[src/rtl/alu_result_tx.sv]
// Serial transmitter for the ALU result path: start, 8 data bits LSB first, carry-out,
// even parity over data+carry, stop. One frame per valid/ready handshake.
module alu_result_tx #(
    parameter int CLKS_PER_BIT = 16
) (
    input  logic       clk,
    input  logic       rst_n,
    input  logic [7:0] result_in,
    input  logic       cout_in,
    input  logic       send,
    output logic       ready,
    output logic       busy,
    output logic       tx,
    output logic       done
);

    localparam int CW = (CLKS_PER_BIT > 1) ? $clog2(CLKS_PER_BIT) : 1;
    localparam logic [CW-1:0] CNT_MAX  = CW'(CLKS_PER_BIT - 1);
    localparam logic [CW-1:0] CNT_ZERO = {CW{1'b0}};
    localparam logic [CW-1:0] CNT_ONE  = CW'(1);

    typedef enum logic [2:0] {
        ST_IDLE   = 3'd0,
        ST_START  = 3'd1,
        ST_DATA   = 3'd2,
        ST_COUT   = 3'd3,
        ST_PARITY = 3'd4,
        ST_STOP   = 3'd5
    } state_t;

    // Even parity: the returned bit makes the total count of ones even.
    function automatic logic even_parity9(input logic [8:0] payload);
        return ^payload;
    endfunction

    state_t          state_q, state_d;
    logic [CW-1:0]   cnt_q, cnt_d;
    logic [2:0]      idx_q, idx_d;
    logic [8:0]      shreg_q, shreg_d;
    logic            parity_q, parity_d;
    logic            tx_q, tx_d;
    logic            ready_q, ready_d;
    logic            busy_q, busy_d;
    logic            done_q, done_d;
    logic            bit_end_s;

    // Next-state, shift datapath and the values the output flops take at the next edge
    always_comb begin
        state_d   = state_q;
        cnt_d     = cnt_q;
        idx_d     = idx_q;
        shreg_d   = shreg_q;
        parity_d  = parity_q;
        tx_d      = tx_q;
        ready_d   = ready_q;
        done_d    = 1'b0;
        bit_end_s = (cnt_q == CNT_MAX);

        if ((state_q == ST_IDLE) || bit_end_s) begin
            cnt_d = CNT_ZERO;
        end else begin
            cnt_d = cnt_q + CNT_ONE;
        end

        // tx is computed for the state being entered so the flop leads nothing and lags nothing
        case (state_q)
            ST_IDLE: begin
                tx_d    = 1'b1;
                ready_d = 1'b1;
                idx_d   = 3'd0;
                if (send && ready_q) begin
                    shreg_d  = {cout_in, result_in};
                    parity_d = even_parity9({cout_in, result_in});
                    state_d  = ST_START;
                    tx_d     = 1'b0;
                    ready_d  = 1'b0;
                end else begin
                    state_d  = ST_IDLE;
                end
            end
            ST_START: begin
                if (bit_end_s) begin
                    state_d = ST_DATA;
                    idx_d   = 3'd0;
                    tx_d    = shreg_q[0];
                end else begin
                    tx_d    = 1'b0;
                end
            end
            ST_DATA: begin
                if (bit_end_s) begin
                    // After the eighth shift the carry-out sits in bit 0
                    shreg_d = {1'b0, shreg_q[8:1]};
                    tx_d    = shreg_q[1];
                    if (idx_q == 3'd7) begin
                        state_d = ST_COUT;
                        idx_d   = 3'd0;
                    end else begin
                        idx_d   = idx_q + 3'd1;
                    end
                end else begin
                    tx_d = shreg_q[0];
                end
            end
            ST_COUT: begin
                if (bit_end_s) begin
                    state_d = ST_PARITY;
                    tx_d    = parity_q;
                end else begin
                    tx_d    = shreg_q[0];
                end
            end
            ST_PARITY: begin
                if (bit_end_s) begin
                    state_d = ST_STOP;
                    tx_d    = 1'b1;
                end else begin
                    tx_d    = parity_q;
                end
            end
            ST_STOP: begin
                tx_d = 1'b1;
                if (bit_end_s) begin
                    state_d = ST_IDLE;
                    ready_d = 1'b1;
                    done_d  = 1'b1;
                end else begin
                    state_d = ST_STOP;
                end
            end
            default: begin
                state_d = ST_IDLE;
                tx_d    = 1'b1;
                ready_d = 1'b1;
            end
        endcase

        busy_d = ~ready_d;
    end

    // State, datapath and output registers
    always_ff @(posedge clk or negedge rst_n) begin
        if (!rst_n) begin
            state_q  <= ST_IDLE;
            cnt_q    <= CNT_ZERO;
            idx_q    <= 3'd0;
            shreg_q  <= 9'd0;
            parity_q <= 1'b0;
            tx_q     <= 1'b1;
            ready_q  <= 1'b1;
            busy_q   <= 1'b0;
            done_q   <= 1'b0;
        end else begin
            state_q  <= state_d;
            cnt_q    <= cnt_d;
            idx_q    <= idx_d;
            shreg_q  <= shreg_d;
            parity_q <= parity_d;
            tx_q     <= tx_d;
            ready_q  <= ready_d;
            busy_q   <= busy_d;
            done_q   <= done_d;
        end
    end

    assign tx    = tx_q;
    assign ready = ready_q;
    assign busy  = busy_q;
    assign done  = done_q;

endmodule

[config.mk]
export PLATFORM = ihp-sg13g2
export DESIGN_NAME = alu_result_tx
export DESIGN_NICKNAME = d
export VERILOG_FILES = /design/src/rtl/alu_result_tx.sv
export SDC_FILE = /design/constraint.sdc
export NUM_CORES = 1
export LEC_CHECK = 0
export ABC_AREA = 1
export ABC_CLOCK_PERIOD_IN_PS = 1300
export BUFFER_PORTS_ARGS = -buffer_cell sg13g2_buf_2
export CORE_UTILIZATION = 29
export CTS_BUF_LIST = sg13g2_buf_8
export DETAILED_ROUTE_END_ITERATION = 12
export GPL_ROUTABILITY_DRIVEN = 0
export PLACE_DENSITY_LB_ADDON = 0.25
export SYNTH_ARGS = -nofsm -noshare
export SYNTH_HDL_FRONTEND = slang
export SYNTH_SLANG_ARGS = --single-unit
[constraint.sdc]
create_clock -name clk -period 1.3 [get_ports clk]
set_input_delay 0.13 -clock clk [delete_from_list [all_inputs] [get_ports clk]]
set_output_delay 0.13 -clock clk [all_outputs]
set_load 0.05 [all_outputs]
* Word-level counts from Yosys, hierarchy flattened
Cells that the tools add are included.
** Operators by class
- Bitwise gates (word level) :: 1
- Add/sub/neg operators :: 2
- Reductions and logical operators :: 11
- Equal/unequal tests :: 13
- Mux-type cells :: 26
** Operator list (number)
- 3-bit two-way mux :: 9
- 9-bit two-way mux :: 2
- 3-bit case mux with 6 select lines :: 1
- 9-bit case mux with 2 select lines :: 1
- 2-bit inequality test, second input constant :: 5
- 3-bit == test, second input constant :: 3
- 1-bit two-way mux :: 9
- 3-bit case mux with 3 select lines :: 1
- 9-bit XOR reduction :: 1
- 3-bit by 2-bit == test with 1-bit output, second input constant :: 2
- 3-bit AND reduction :: 2
- 1-bit case mux with 5 select lines :: 1
- 5-bit AND reduction :: 1
- 4-bit by 1-bit adder with 4-bit output, second input constant :: 1
- 4-bit == test, second input constant :: 1
- 4-bit two-way mux :: 1
- 4-bit OR reduction :: 1
- 3-bit by 1-bit adder with 3-bit output, second input constant :: 1
- 3-bit by 1-bit == test with 1-bit output, second input constant :: 1
- 3-bit zero test :: 1
- 1-bit case mux with 3 select lines :: 1
- 3-bit nonzero test :: 1
- 2-bit by 1-bit inequality test with 1-bit output, second input constant :: 1
- 2-bit AND reduction :: 1
- 4 further kinds :: 4
** Word-level totals
- Flip-flop bits (word level) :: 24

* Logic depth before layout (Yosys ltp)
Gate-level depths: netlist of run 1.
- Word-level depth :: 4
- Gate-level depth with buffers :: 10
- Depth with buffers taken out :: 10

* Worst setup path before layout of run 1
OpenSTA, ideal clock, no wires.
- Kind :: reg-to-reg
- Start :: register state_q[1]
- End :: register idx_q[1]
- Required time :: 1.180 ns
- Data arrival time :: 0.866 ns
- Stages on the path, launching flop included :: 11
- Library setup time :: 0.120 ns
- Slack :: 0.314 ns
- Buffers on the path :: 0
- Clock period less this slack :: 0.986 ns
- Path through :: dfrbpq_1 -> inv_2 -> nor2_2 -> nand2_2 -> inv_4 -> nor2_2 -> o21ai_1 -> inv_2 -> nor2_2 -> nor2_1 -> nor2_1
** On the way
- Word-level cells in the longest chain between the ends :: 3
- Elaborated cells on any way between the ends :: 8
- Those cells by class :: 4 x eq/ne; 1 x mux; 3 x reduce/logical
** RTL lines
- from (decl) :: RTL line 36 : state_t state_q, state_d;
- from (signal assigned) :: RTL line 154 : state_q <= state_d;
- 3-bit by 1-bit == test with 1-bit output, or another cell as far along :: RTL line 66 : case (state_q)
- 2-bit inequality test (no line) / 3-bit nonzero test (equally long branches)
- 3-bit AND reduction (no line)
- to (signal assigned) :: RTL line 156 : idx_q <= idx_d;
- to (decl) :: RTL line 38 : logic [2:0] idx_q, idx_d;
Parallel ways exist; a longest one is shown, timed or not.
A chain may end at the register's enable or synchronous reset.

* Final worst setup path of run 1
Ends and elaborated chain as after synthesis.

==> run metrics, run 1 <==
CTS tree built; post-route setup TNS 0 ns; R2R Setup Slk approximately 0.19 ns; FMAX ~900 MHz; endpoint of the worst-slack reg-to-reg timing path idx_q[1]$_DFFE_PN0P_; cell count after placement roughly 190; most common cell after layout, fill and taps aside nand2_1; number of synthesis warnings 1; crit path buf inv count 3; Die X-Extent between 100 and 150 um; clk slew on worst S/H paths 0.03 ns; wire length per cell after detailed routing 18.3 um; Startpoint Class flop; RSZ-0062 raised after global routing no; critical path, cell by cell inv_2, nor2_2, nand2_2, inv_4, nor2_2, o21ai_1, inv_2, nor2_2, nor2_1, nor2_1; post-route design area 2660 um^2; total wire length after detailed routing about 3.5 mm; kind of critical path flop to flop; Maximum Capacitance Violations 0; number of antenna violations at the first check in global routing 0; CTS sink count 24; launch point of the worst reg-to-reg path state_q[1]$_DFFE_PN0P_; PwrDens between 500 and 600 nW/um^2; instance count of the mapped netlist approximately 160; Period Utilization, post-route 0.851; post-synthesis cell type count 19; leakage power total 330 nW; post-cts resize count 0; DRC 0; family with the most delay on the worst path simple AND/OR/NAND/NOR gates; # rows 23; element type at the critical path end flop; number of placed I/O pins 16; status finished, final reports clean; commonest non-fill, non-tap cells in the layout nand2_1 (35), dfrbpq_1 (24), inv_1 (20), o21ai_1 (20); fin nets roughly 210; path category of the worst min-delay check input pin to flop; die area ~16000 um^2; wire length of the first global-routing pass around 5.8 mm; die span in y between 100 and 150 um; Iter 0 DRT Violations 40; Final setup viols 0; number of post-CTS setup repair buffers 0; number of buffers added on ports 15; Initial Utilization 0.301; Arrival @ worst endpoint between 1 and 1.5 ns; non-filler instance count after layout about 190; tap cell instance count 0; data required time at the worst endpoint 1.32 ns; pins over their fanout limit 0; final number of hold-violating endpoints 0; DR pass1 iterations 4; Reg2Reg Depth 10; Detail Placement HPWL approximately 2.9 mm; All-Layer GR Usage 0.0338; post-route clock skew slightly above 0.001 ns; source of the worst hold timing path cout_in; share of final-layout standard cells stronger than drive strength 1 0.188; CP max-delay cell dfrbpq_1; slew margin rel. 0.923; post-detailed-route count of antenna-violating nets 0; Post-Place Cell Area approximately 2500 um^2; htree depth 2; Peak VDD IR 4.95 mV; Congestion Overflow GR 0; number of global-route vias before repair around 1100; stage delay of the slowest cell on the critical path 0.24 ns; Mapped Avg Cell Area 14.4 um^2; largest fanout on the critical path 6; Least-Margin Pin Slew between 0.15 and 0.2 ns; clk root buf buf_8; number of nets produced by synthesis about 170; total of hold buffers inserted after clock tree synthesis 0; hold path endpoint shreg_q[8]$_DFFE_PN0P_; sequential cell area fraction in the yosys report 0.503; total standard cell area after synthesis 2340 um^2; Bufs on Longest Clock Path 2; Seq cells post-synth 24; total via count in the routed design just over 1000; diodes inserted 0; most common cell type on the critical path nor2_2; worst hold path cell count 3; insertion delay of the later-clocked pin in the worst-skew pair approximately 0.14 ns; clock buffers created by TritonCTS 5; clock period minus final worst setup slack 1.11 ns; core area 7760 um^2; post-detailed-route via-to-cell ratio about 5.3; pin count of the biggest net entering global routing 9; number of max-slew violations in the final report 0; relative area change from synthesis to final layout 13.7%
synth_stat cells, drive strengths merged:
| library cell | n | area [um^2] |
|---|---|---|
| a21oi | 15 | 136 |
| buf | 2 | 30.8 |
| dfrbpq | 24 | 1180 |
| inv | 25 | 149 |
| nand2 | 39 | 298 |
| nand3 | 4 | 36.3 |
| nor2 | 17 | 138 |
| nor2b | 3 | 30.8 |
| nor3 | 6 | 61.7 |
| o21ai | 20 | 181 |
| xnor2 | 5 | 72.6 |
| xor2 | 2 | 29.0 |
state kept, by name, indices dropped and copies added (netlist names):
signal and cells:
ready 1, cnt_q 4, parity_q 1, shreg_q 9, tx 1, idx_q 3
busy 1, state_q 3, done 1
layer usage:
layer / global-route usage / up-vias / routed length, um
Metal1: - / 592 / -
Metal2: 0.0779 / 414 / 1770
Metal3: 0.0592 / 6 / 1700
Metal4: 0 / 0 / 21
Metal5: 0 / - / 0
worst register-to-register path, stage delays in order, from the launching register on:
cell and delay [ns]:
dfrbpq_1 0.24, inv_2 0.05, nor2_2 0.08, nand2_2 0.11, inv_4 0.06, nor2_2 0.04, o21ai_1 0.18, inv_2 0.06
nor2_2 0.06, nor2_1 0.04, nor2_1 0.06
cell families (layout without fill, tap and decap cells):
group           count (synthesis)  in the layout  share of synthesized area
simple gates                   69             69                      0.241
compound gates                 35             35                      0.136
buf+inv                        27             56                     0.0768
flops                          24             24                      0.503
xor+xnor                        7              7                     0.0434
where the power goes:
part / internal (mW) / switching (mW)
clock network: 0.283 / 0.165
logic: 0.0246 / 0.0312
registers: 0.952 / 0
total: 1.26 / 0.197
cell type report:
| class | count | area, um^2 |
|---|---|---|
| repair buffers | 26 | 232 |
| clock buffers | 5 | 118 |
| multi-input cells | 111 | 983 |
| inverters | 25 | 149 |
| flip-flops and latches | 24 | 1180 |
| fillers | 518 | 5100 |
through the flow:
step | util | setup slack [ns] | hold WS [ns] | total power [mW]
global route | 0.342 | 0.0682 | 0.178 | 1.50
floorplan | - | 0.314 | 0.227 | 0.985
finish | 0.342 | 0.194 | 0.174 | 1.46
CTS | 0.342 | 0.180 | 0.172 | 1.47
detailed placement | 0.327 | 0.190 | 0.260 | 1.02
global placement | 0.327 | 0.202 | 0.260 | 1.02
worst max path at each step:
stage                                       from                      to  cells past startpoint
after detailed placement  state_q[1]$_DFFE_PN0P_  shreg_q[4]$_DFFE_PN0P_                      8
final                     state_q[1]$_DFFE_PN0P_    idx_q[1]$_DFFE_PN0P_                     10
after global routing      state_q[1]$_DFFE_PN0P_  shreg_q[1]$_DFFE_PN0P_                      9
after CTS                 state_q[1]$_DFFE_PN0P_  shreg_q[0]$_DFFE_PN0P_                      9
after floorplan           state_q[1]$_DFFE_PN0P_    idx_q[1]$_DFFE_PN0P_                     10
after global placement    state_q[1]$_DFFE_PN0P_    idx_q[1]$_DFFE_PN0P_                     10
No activity file was read; power rests on OpenSTA's default activity.
==> run 2, diff against run 1 <==
--- a/config.mk
+++ b/config.mk
@@ -12,6 +12,7 @@
 export CTS_BUF_LIST = sg13g2_buf_8
 export DETAILED_ROUTE_END_ITERATION = 12
 export GPL_ROUTABILITY_DRIVEN = 0
+export GPL_TIMING_DRIVEN = 0
 export PLACE_DENSITY_LB_ADDON = 0.25
 export SYNTH_ARGS = -nofsm -noshare
 export SYNTH_HDL_FRONTEND = slang
==> run 2 against run 1 <==
  * Cell area up 0.55%
  * Critical path depth stayed put
  * Critical endpoint is now shreg_q[7]$_DFFE_PN0P_
  * Highest routed layer unchanged
  * Wire length grew 2.9%
==> run metrics, run 2 (synthesis results as in run 1) <==
total via count in the routed design 1066 (+5.3%); post-detailed-route via-to-cell ratio 5.55 (+4.8%); CTS tree built; Period Utilization, post-route 0.911 (+0.0608); Reg2Reg Depth 10 (unchanged); leakage power total 330 nW (-0.26%); stage delay of the slowest cell on the critical path 0.20 ns (-0.04 ns); critical path, cell by cell nand2_2, inv_2, nand2_2, nor2_2, nand2_1, nand2_2, buf_8, buf_2, nand2_1, o21ai_1; fin nets 206 (+0.49%); Congestion Overflow GR 0 (unchanged); Iter 0 DRT Violations 40 (unchanged); R2R Setup Slk 0.12 ns (-0.08 ns); kind of critical path flop to flop; insertion delay of the later-clocked pin in the worst-skew pair 0.14 ns (about the same); source of the worst hold timing path cout_in; worst hold path cell count 3 (unchanged); die area 15600 um^2 (unchanged); Arrival @ worst endpoint 1.20 ns (+0.08 ns); final number of hold-violating endpoints 0 (unchanged); crit path buf inv count 3 (unchanged); htree depth 2 (unchanged); Die X-Extent 125 um (unchanged); DRC 0 (unchanged); # rows 23 (unchanged); endpoint of the worst-slack reg-to-reg timing path shreg_q[7]$_DFFE_PN0P_; share of final-layout standard cells stronger than drive strength 1 0.208 (+0.0199); diodes inserted 0 (unchanged); tap cell instance count 0 (unchanged); FMAX 844 MHz (-6.7%); utilization after layout 0.344 (+0.00187); Startpoint Class flop; relative area change from synthesis to final layout 14.3%; data required time at the worst endpoint 1.31 ns (about the same); Peak VDD IR 4.65 mV (-5.9%); pin count of the biggest net entering global routing 9 (unchanged); post-route clock skew 0.00247 ns (+0.00146 ns); PwrDens 548 nW/um^2 (about the same); CP max-delay cell dfrbpq_1; number of antenna violations at the first check in global routing 0 (unchanged); number of global-route vias before repair 1138 (+7.5%); number of buffers added on ports 15 (unchanged); Initial Utilization 0.301 (unchanged); most common cell type on the critical path nand2_2; post-route setup TNS 0 ns (unchanged); top flop regs shreg_q x9, cnt_q x4; Final setup viols 0 (unchanged); All-Layer GR Usage 0.0359 (+0.00211); post-detailed-route count of antenna-violating nets 0 (unchanged); clock period minus final worst setup slack 1.18 ns (+0.0790 ns); final-layout fill cell count 513 (-0.97%); RSZ-0062 raised after global routing yes; Bufs on Longest Clock Path 2 (unchanged); Maximum Capacitance Violations 0 (unchanged); pins over their fanout limit 0 (unchanged); Least-Margin Pin Slew 0.234 ns (+0.0416 ns); slew margin rel. 0.907 (-0.0166); die span in y 125 um (unchanged); Detail Placement HPWL 2.83 mm (-2.6%); clock buffers created by TritonCTS 5 (unchanged); commonest non-fill, non-tap cells in the layout nand2_1 (35), dfrbpq_1 (23), inv_1 (20), o21ai_1 (20), buf_2 (18); wire length of the first global-routing pass 6.21 mm (+7.7%); family with the most delay on the worst path simple AND/OR/NAND/NOR gates; non-filler instance count after layout 192 (+0.52%); CTS sink count 24 (unchanged); clk root buf buf_8; largest fanout on the critical path 8 (+2); number of max-slew violations in the final report 0 (unchanged); element type at the critical path end flop; DR pass1 iterations 4 (unchanged); hold path endpoint shreg_q[8]$_DFFE_PN0P_; number of placed I/O pins 16 (unchanged); path category of the worst min-delay check input pin to flop; launch point of the worst reg-to-reg path cnt_q[0]$_DFF_PN0_; flip-flop count of the largest register, all copies and words added 9 (unchanged); total wire length after detailed routing 3.59 mm (+2.9%); core area 7760 um^2 (unchanged); wire length per cell after detailed routing 18.7 um (+2.4%); final total power 1.46 mW (+0.53%); clk slew on worst S/H paths 0.03 ns (about the same); placement-stage worst setup slack -0.135 ns (-0.325 ns); Top reg by flops shreg_q; setup ws final 0.115 ns (-0.0790 ns); most common cell after layout, fill and taps aside nand2_1; status finished, final reports clean; cell count after placement 184 (-1.1%)
## run 2: changes by cell type in the layout (fill, tap and decap cells not counted), sizes merged
cell  previous run  this run
buf             31        32
## run 2: worst register-to-register path, stage delays in order, from the launching register on
cell      delay [ns]
dfrbpq_1        0.20
nand2_2         0.06
inv_2           0.04
nand2_2         0.07
nor2_2          0.13
nand2_1         0.11
nand2_2         0.11
buf_8           0.11
buf_2           0.12
nand2_1         0.07
o21ai_1         0.04
## run 2: timing repair
item | 4_1_cts | 5_1_grt
setup buffers | 1 | 2
endpoints found under the setup margin | 7 | 7
pin swaps | 1 | 3
cloned | 0 | 0
gates resized for setup | 1 | 2
hold buffers | 0 | 0
## run 2: layout make-up
class / count / area (um^2) / area share
inverter: 25 / 149 / 0.0557
sequential: 24 / 1180 / 0.441
clock buffer: 5 / 118 / 0.0441
buffer: 2 / 30.8 / 0.0115
multi-input combinational: 111 / 983 / 0.368
timing repair buffer: 25 / 214 / 0.0801
## run 2: routing by layer
layer	track usage	wire, um	vias up
Metal5	0	0	-
Metal1	-	-	597
Metal4	0	19	0
Metal2	0.0785	1770	463
Metal3	0.0660	1810	6
## run 2: stage by stage
| stage | hold slack (ns) | cell area (um^2) |
|---|---|---|
| global route | 0.187 | 2670 |
| CTS | 0.171 | 2650 |
| floorplan | 0.227 | 2340 |
| detailed placement | 0.271 | 2530 |
| global placement | 0.271 | 2470 |
| finish | 0.174 | 2670 |
## run 2: power by group
part | total, mW | internal (mW) | switching (mW)
registers | 0.952 | 0.952 | 0
logic | 0.0561 | 0.0245 | 0.0315
clock network | 0.456 | 0.283 | 0.173
## run 2: worst max path at each step
| stage | start | endpoint | slack, ns | cells past startpoint |
|---|---|---|---|---|
| 2_1_floorplan | state_q[1]$_DFFE_PN0P_ | idx_q[1]$_DFFE_PN0P_ | 0.31 | 10 |
| 3_3_place_gp | state_q[2]$_DFFE_PN0P_ | shreg_q[7]$_DFFE_PN0P_ | 0.08 | 6 |
| 3_5_place_dp | state_q[2]$_DFFE_PN0P_ | shreg_q[7]$_DFFE_PN0P_ | -0.13 | 7 |
| 4_1_cts | state_q[1]$_DFFE_PN0P_ | shreg_q[7]$_DFFE_PN0P_ | 0.02 | 10 |
| 5_1_grt | cnt_q[0]$_DFF_PN0_ | shreg_q[7]$_DFFE_PN0P_ | -0.02 | 10 |
| 6_report | cnt_q[0]$_DFF_PN0_ | shreg_q[7]$_DFFE_PN0P_ | 0.12 | 10 |
==> run 3, diff against run 2 <==
--- a/config.mk
+++ b/config.mk
@@ -8,12 +8,13 @@
 export ABC_AREA = 1
 export ABC_CLOCK_PERIOD_IN_PS = 1300
 export BUFFER_PORTS_ARGS = -buffer_cell sg13g2_buf_2
+export CORE_ASPECT_RATIO = 0.6
 export CORE_UTILIZATION = 29
 export CTS_BUF_LIST = sg13g2_buf_8
 export DETAILED_ROUTE_END_ITERATION = 12
 export GPL_ROUTABILITY_DRIVEN = 0
 export GPL_TIMING_DRIVEN = 0
-export PLACE_DENSITY_LB_ADDON = 0.25
+export PLACE_DENSITY_LB_ADDON = 0.08
 export SYNTH_ARGS = -nofsm -noshare
 export SYNTH_HDL_FRONTEND = slang
 export SYNTH_SLANG_ARGS = --single-unit
==> run 3 against run 2 <==
  * Combinational power is 0.7% higher
  * Cell area up 0.95%
  * Global-route usage grew 0.15 points
  * Sequential share of layout area shrank 0.35 points
  * Clock-buffer cell count did not move
  * Total power is essentially flat
  * Worst setup slack improved by 0.035 ns
  * Maximum frequency rose by 3.1%
  * Utilization is essentially flat
  * Die area is 1.3% higher
  * Via count decreased by 2.4%
  * Largest cell class unchanged
  * Largest power group unchanged
  * Highest routed layer unchanged
==> run metrics, run 3 (synthesis results as in run 1) <==
element type at the critical path end flop; wire length per cell after detailed routing 21.0 um (+12%); endpoint of the worst-slack reg-to-reg timing path shreg_q[7]$_DFFE_PN0P_; slew margin rel. 0.906 (about the same); Sequential cell area 1180 um^2 (+0.15%); post-route clock skew 0.00277 ns (+0.000301 ns); number of placed I/O pins 16 (unchanged); most common cell after layout, fill and taps aside nand2_1; clk root buf buf_8; Iter 0 DRT Violations 37 (-7.5%); clock buffers created by TritonCTS 5 (unchanged); CTS sink count 24 (unchanged); DR WL Metal4 26 um (+37%); Peak VDD IR 7.18 mV (+54%); share of final-layout standard cells stronger than drive strength 1 0.210 (+0.00192); Reg2Reg Depth 7 (-3); flip-flop count of the largest register, all copies and words added 9 (unchanged); post-detailed-route via-to-cell ratio 5.33 (-3.9%); post-route design area 2700 um^2 (+0.95%); number of max-slew violations in the final report 0 (unchanged); CTS tree built; FMAX 870 MHz (+3.1%); launch point of the worst reg-to-reg path state_q[0]$_DFFE_PN0P_; leakage power total 327 nW (-0.84%); post-detailed-route count of antenna-violating nets 0 (unchanged); htree depth 2 (unchanged); Startpoint Class flop; data required time at the worst endpoint 1.31 ns (about the same); count of cell instances traversed by the critical path 7 (-3); total wire length after detailed routing 4.10 mm (+14%); die span in y 105 um (-16%); DR pass1 iterations 2 (-2); pin count of the biggest net entering global routing 9 (unchanged); number of buffers added on ports 15 (unchanged); crit path buf inv count 2 (-1); final total power 1.46 mW (about the same); CP max-delay cell dfrbpq_1; largest fanout on the critical path 8 (unchanged); number of global-route vias before repair 1133 (-0.44%); post-route setup TNS 0 ns (unchanged); Top reg by flops shreg_q; Detail Placement HPWL 3.26 mm (+15%); relative area change from synthesis to final layout 15.4%; family with the most delay on the worst path simple AND/OR/NAND/NOR gates; # rows 18 (-22%); Period Utilization, post-route 0.884 (-0.0272); source of the worst hold timing path cout_in; Metal3 routed wirelength 2.09 mm (+16%); tap cell instance count 0 (unchanged); DRC 0 (unchanged); Least-Margin Pin Slew 0.235 ns (+0.00123 ns); fin nets 209 (+1.5%); number of antenna violations at the first check in global routing 0 (unchanged); Final setup viols 0 (unchanged); total via count in the routed design 1040 (-2.4%); Post-Place Cell Area 2520 um^2 (-0.29%); highest signal layer in the routed design Metal4; status finished, final reports clean; pins over their fanout limit 0 (unchanged); Congestion Overflow GR 0 (unchanged); total of hold buffers inserted after clock tree synthesis 0 (unchanged); All-Layer GR Usage 0.0374 (+0.00154); path category of the worst min-delay check input pin to flop; RSZ-0062 raised after global routing no; area occupied by multi-input gates 987 um^2 (+0.37%); Die X-Extent 151 um (+21%); stage delay of the slowest cell on the critical path 0.23 ns (+0.03 ns); core area 7840 um^2 (+0.98%); kind of critical path flop to flop; commonest non-fill, non-tap cells in the layout nand2_1 (34), dfrbpq_1 (22), inv_1 (20), o21ai_1 (20), buf_2 (17); critical path, cell by cell nor3_2, nand3_1, nand2_2, buf_8, buf_2, nand2_1, o21ai_1; R2R Setup Slk 0.15 ns (+0.04 ns); worst hold path cell count 3 (unchanged); final-layout fill cell count 543 (+5.8%); die area 15800 um^2 (+1.3%); hold path endpoint shreg_q[8]$_DFFE_PN0P_; Initial Utilization 0.298 (-0.00293); Maximum Capacitance Violations 0 (unchanged); PwrDens 543 nW/um^2 (-0.93%); Arrival @ worst endpoint 1.16 ns (-0.04 ns); Bufs on Longest Clock Path 2 (unchanged); final number of hold-violating endpoints 0 (unchanged); clk slew on worst S/H paths 0.03 ns (about the same); clock period minus final worst setup slack 1.15 ns (-0.0353 ns); insertion delay of the later-clocked pin in the worst-skew pair 0.14 ns (about the same); diodes inserted 0 (unchanged); wire length of the first global-routing pass 6.50 mm (+4.6%); top flop regs shreg_q x9, cnt_q x4; sum of routed wire segments on Metal2 1.98 mm (+12%)
-- run 3: cell count changes in the layout (fill, tap and decap cells not counted), sizes merged --
cell	previous run	this run
buf	32	35
-- run 3: worst max-delay path by stage --
stage	slack, ns	to	from
final	0.15	shreg_q[7]$_DFFE_PN0P_	state_q[0]$_DFFE_PN0P_
after global routing	0.0006	shreg_q[7]$_DFFE_PN0P_	state_q[0]$_DFFE_PN0P_
after CTS	0.02	shreg_q[7]$_DFFE_PN0P_	state_q[2]$_DFFE_PN0P_
after detailed placement	-0.12	shreg_q[7]$_DFFE_PN0P_	state_q[2]$_DFFE_PN0P_
after global placement	0.06	shreg_q[7]$_DFFE_PN0P_	state_q[2]$_DFFE_PN0P_
after floorplan	0.31	idx_q[1]$_DFFE_PN0P_	state_q[1]$_DFFE_PN0P_
-- run 3: layout make-up --
cell class                      instances  area share
Multi-Input combinational cell        111       0.366
Buffer                                  2      0.0114
Inverter                               25      0.0551
Clock buffer                            5      0.0437
Sequential cell                        24       0.437
Timing Repair Buffer                   28      0.0868
-- run 3: report_power, final --
part / total, mW / internal [mW] / switching, mW
registers: 0.952 / 0.952 / 0
logic: 0.0565 / 0.0241 / 0.0324
clock network: 0.456 / 0.283 / 0.172
-- run 3: routing by layer --
metal,global-route usage,vias to the layer above
Metal1,-,599
Metal2,0.0762,437
Metal3,0.0733,4
Metal4,0,0
Metal5,0,-
-- run 3: stage by stage --
| step | util | instances | hold slack, ns | worst slack, ns |
|---|---|---|---|---|
| 2_1_floorplan | - | 162 | 0.227 | 0.314 |
| 3_3_place_gp | 0.316 | 177 | 0.270 | 0.0608 |
| 3_5_place_dp | 0.321 | 183 | 0.276 | -0.123 |
| 4_1_cts | 0.339 | 191 | 0.179 | 0.0182 |
| 5_1_grt | 0.344 | 195 | 0.182 | 0.000610 |
| 6_report | 0.344 | 195 | 0.176 | 0.151 |
-- run 3: tightest hold or removal path, cell delays in order --
cell and delay, ns:
buf_2 0.07, nand2_1 0.04, o21ai_1 0.04
-- run 3: repair_timing --
item	CTS	global route
resized for setup	1	4
setup endpoints to repair	7	7
setup buffers	3	4
gates cloned	0	0
pin swaps	2	3
